[config.mk]
export PLATFORM = ihp-sg13g2
export DESIGN_NAME = inequality_arbiter
export DESIGN_NICKNAME = d
export VERILOG_FILES = /design/src/rtl/inequality_arbiter.sv
export SDC_FILE = /design/constraint.sdc
export NUM_CORES = 1
export LEC_CHECK = 0
export BUFFER_PORTS_ARGS = -buffer_cell sg13g2_buf_4
export CELL_PAD_IN_SITES_DETAIL_PLACEMENT = 0
export CELL_PAD_IN_SITES_GLOBAL_PLACEMENT = 1
export CORE_UTILIZATION = 41
export CTS_BUF_LIST = sg13g2_buf_2 sg13g2_buf_4 sg13g2_buf_8
export DETAILED_ROUTE_END_ITERATION = 16
export PLACE_DENSITY = 0.78
export SLEW_MARGIN = 20
export SYNTH_ARGS = -nofsm -noshare
export SYNTH_HDL_FRONTEND = slang
export SYNTH_SLANG_ARGS = --single-unit
[constraint.sdc]
create_clock -name CLK -period 1.1 [get_ports CLK]
set_input_delay 0.11 -clock CLK [delete_from_list [all_inputs] [get_ports CLK]]
set_output_delay 0.11 -clock CLK [all_outputs]
set_load 0.1 [all_outputs]
[src/rtl/inequality_arbiter.sv]
// Round-robin arbiter sharing one combinational Inequality comparator between two
// requesters: launches an operand, waits SETTLE cycles, captures the result per requester.
module inequality_arbiter #(
  parameter int unsigned SETTLE = 1
) (
  input  logic       CLK,
  input  logic       RST,
  input  logic [1:0] REQ,
  input  logic [3:0] NUM0,
  input  logic [3:0] NUM1,
  output logic [1:0] GNT,
  output logic       BUSY,
  output logic [3:0] CMP_NUM,
  input  logic [2:0] CMP_OUT,
  output logic [1:0] DONE,
  output logic [2:0] RES0,
  output logic [2:0] RES1,
  output logic [7:0] SRV_CNT
);

  typedef enum logic [1:0] {ST_IDLE, ST_SETTLE, ST_CAPTURE} state_t;

  localparam int unsigned SETTLE_EFF = (SETTLE == 0) ? 1 : SETTLE;
  localparam logic [3:0]  CNT_INIT   = 4'(SETTLE_EFF - 1);

  state_t     state;
  logic       last;
  logic       owner;
  logic [3:0] cnt;
  logic [1:0] elig;
  logic       win;

  // A requester whose DONE is high this cycle is not eligible, so a continuously
  // requesting client yields to a waiting peer.
  always_comb begin
    elig = REQ & ~DONE;
    win  = (elig == 2'b11) ? ~last : elig[1];
  end

  always_ff @(posedge CLK) begin
    if (RST) begin
      state   <= ST_IDLE;
      last    <= 1'b1;
      owner   <= 1'b0;
      cnt     <= '0;
      GNT     <= '0;
      BUSY    <= 1'b0;
      DONE    <= '0;
      CMP_NUM <= '0;
      RES0    <= '0;
      RES1    <= '0;
      SRV_CNT <= '0;
    end else begin
      DONE <= '0;
      unique case (state)
        ST_IDLE: begin
          if (elig != 2'b00) begin
            owner   <= win;
            CMP_NUM <= win ? NUM1 : NUM0;
            GNT     <= win ? 2'b10 : 2'b01;
            cnt     <= CNT_INIT;
            BUSY    <= 1'b1;
            state   <= ST_SETTLE;
          end
        end
        ST_SETTLE: begin
          if (cnt == '0) state <= ST_CAPTURE;
          else           cnt   <= cnt - 4'd1;
        end
        ST_CAPTURE: begin
          if (owner) RES1 <= CMP_OUT;
          else       RES0 <= CMP_OUT;
          DONE    <= owner ? 2'b10 : 2'b01;
          last    <= owner;
          SRV_CNT <= SRV_CNT + 8'd1;
          GNT     <= '0;
          BUSY    <= 1'b0;
          state   <= ST_IDLE;
        end
        default: state <= ST_IDLE;
      endcase
    end
  end

endmodule

==> results.yml <==
power_and_ir_drop:
  ir_worst_vdd_v: 0.00733
  p_total_mw: 2.62
  p_leak_nw: 170
  power.density_nw_per_um2: 727
routing:
  drt_pre_antenna_iters: 4
  ant_nets: 0
  wl_metal2_um: 2610
  top_layer_used: "Metal3"
  wl_metal3_um: 2110
  drc: 0
  wirelength_um: 4720
  wl_per_cell_um: 19.9
  dr.first_iter.drc_count: 62
  via_per_inst: 5.07
  wl_metal4_um: 0
  vias: 1201
synth:
  syn_area_um2: 2630
  yosys-top-cells-count: "dfrbpq_1, a21oi_1, nand2_1, nand3_1, nor2_1"
  yosysMostFrequentCell: "dfrbpq_1"
  synth_ff_type: "dfrbpq_1"
  synth_area_leader_cell: "dfrbpq_1"
  synthCells: 151
  syn_area_per_cell_um2: 17.4
  synth.distinct_cells: 28
  ys_warn_count: 1
  synth-seq-cells: 31
  yosys-top-cells-area: "dfrbpq_1, a21oi_1, nand2_1, nand3_1, xor2_1"
  yosysTopAreaCellShare_pct: 57.6
  seq_area_frac_synth_pct: 57.6
timing:
  finalCritPeriodShare_pct: 83.0
  finalSetupViolations: 0
  min_period_ns: 0.913
  relSlewSlack_pct: 93.0
  timing.final.ws_setup_ns: 0.187
  finalHoldViolCount: 0
  final.setup.tns_ns: 0
  drv_fanout: 0
  slew_violations: 0
  finalClockSkew_ns: 0.00618
  worst_slew_pin_slew_ns: 0.176
  grt_setup_unrepaired: "false"
  max_freq_mhz: 1100
place:
  port_buffers: 37
  dp_slack_ns: 0.103
  dp.final_hpwl_um: 3790
  placed_area_um2: 3410
  gp_congestion: 0.473
clocking:
  clock-root-buffer: "buf_4"
  numCtsBuffers: 9
  clk_pin_slew_ns: 0.04
  cts_sinks: 31
  cts_htree_levels: 3
  cts_max_path_buffers: 2
  cts_setup_buffers: 0
  hold_buffers: 0
  cts_tree: "built"
  clk_latency_ns: 0.22
status:
  status: "finished, final reports clean"
global_route:
  grt_max_degree: 9
  antenna_found_initial: 0
  grt_pass1_vias: 1248
  grt_usage_pct: 5.40
  grt_pass1_wl_um: 7580
  overflow: 0
floorplanning:
  io_pins: 38
  die_w_um: 115
  start_util_pct: 43.7
  nWellTaps: 0
  die_area_um2: 13300
  die_h_um: 115
  rows: 20
  core_area_um2: 6020
setup_path:
  criticalPathCategory: "reg -> reg"
  worstPathArrival_ns: 1.01
  cp-start-kind: "flop"
  reg2reg_depth: 5
  path_max_fanout: 7
  crit_required_ns: 1.20
  endpoint_kind: "flop"
flow_run:
  cap_violations: 0
finish:
  area_delta_synth_final_pct: 36.7
  final_util_pct: 59.8
  nNetsFinal: 247
  fin_area_um2: 3600
  drive_gt1_share_pct: 27.0
  insertedDiodeCount: 0
min_path:
  hold_depth: 2
  hold_path_class: "in -> reg"
layer usage:
layer,up-vias,global-route usage [%]
Metal1,675,-
Metal2,526,13.4
Metal3,0,8.77
Metal4,0,0
Metal5,-,0
final timing paths:
check / from / endpoint / slack (ns)
worst min register to register: cnt[3] / state[1] / 0.29
worst max register to register: state[1] / RES1[0] / 0.19
worst max-delay path: state[1] / RES1[0] / 0.19
worst min-delay path: RST / RES1[2] / 0.03
metrics by stage:
stage,hold slack [ns],instances
after detailed placement,0.258,221
after floorplan,0.216,181
after global placement,0.254,221
after global routing,0.0193,237
final,0.0335,237
after CTS,0.0211,237
area by class of cell:
cell class / instances / area (um^2)
clock inverters: 1 / 5.44
repair buffers: 48 / 624
inverters: 8 / 43.5
flip-flops and latches: 31 / 1530
multi-input cells: 103 / 985
clock buffers: 15 / 185
fillers: 333 / 2420
tie cells: 31 / 225
what timing repair did:
action                     CTS  global route
hold endpoints to repair     0             0
setup endpoints to repair    0             2
gates resized for setup      0             1
cells in the final DEF (no fill, tap or decap), drive strengths merged, types with 2 or more instances in the layout:
cell and count:
buf 63, tiehi 31, dfrbpq 31, a21oi 17, nand2 16, nor2 12, nand3 12, inv 9
o21ai 8, xor2 7, nor3 6, nor2b 5, a221oi 4, and2 3, nand2b 3, nand3b 2
nand4 2
cell families (layout without fill, tap and decap cells):
kind of cell | Yosys count | in the layout | synth area share (%)
XOR/XNOR | 8 | 8 | 4.41
flip-flops | 31 | 31 | 57.6
buffers and inverters | 16 | 72 | 4.82
AND/OR/NAND/NOR | 65 | 65 | 21.6
other | 1 | 31 | 0.275
AO/OA/AOI/OAI | 30 | 30 | 11.2
sequential cells by signal, summed over array words and instances, names as in the netlist:
| name | flops |
|---|---|
| cnt | 4 |
| RES0 | 3 |
| CMP_NUM | 4 |
| last | 1 |
| DONE | 2 |
| SRV_CNT | 8 |
| BUSY | 1 |
| owner | 1 |
| state | 2 |
| GNT | 2 |
| RES1 | 3 |
power breakdown:
part / switching, mW / internal, mW
clock network: 0.282 / 0.405
registers: 0.0204 / 1.58
logic: 0.224 / 0.106
critical path, stage by stage, from the launching register on:
cell and delay (ns):
dfrbpq_1 0.21, nor2b_2 0.18, buf_1 0.15, nand2_1 0.12
nand2_1 0.06, a21oi_1 0.07
(Power assumes the default switching activity.)
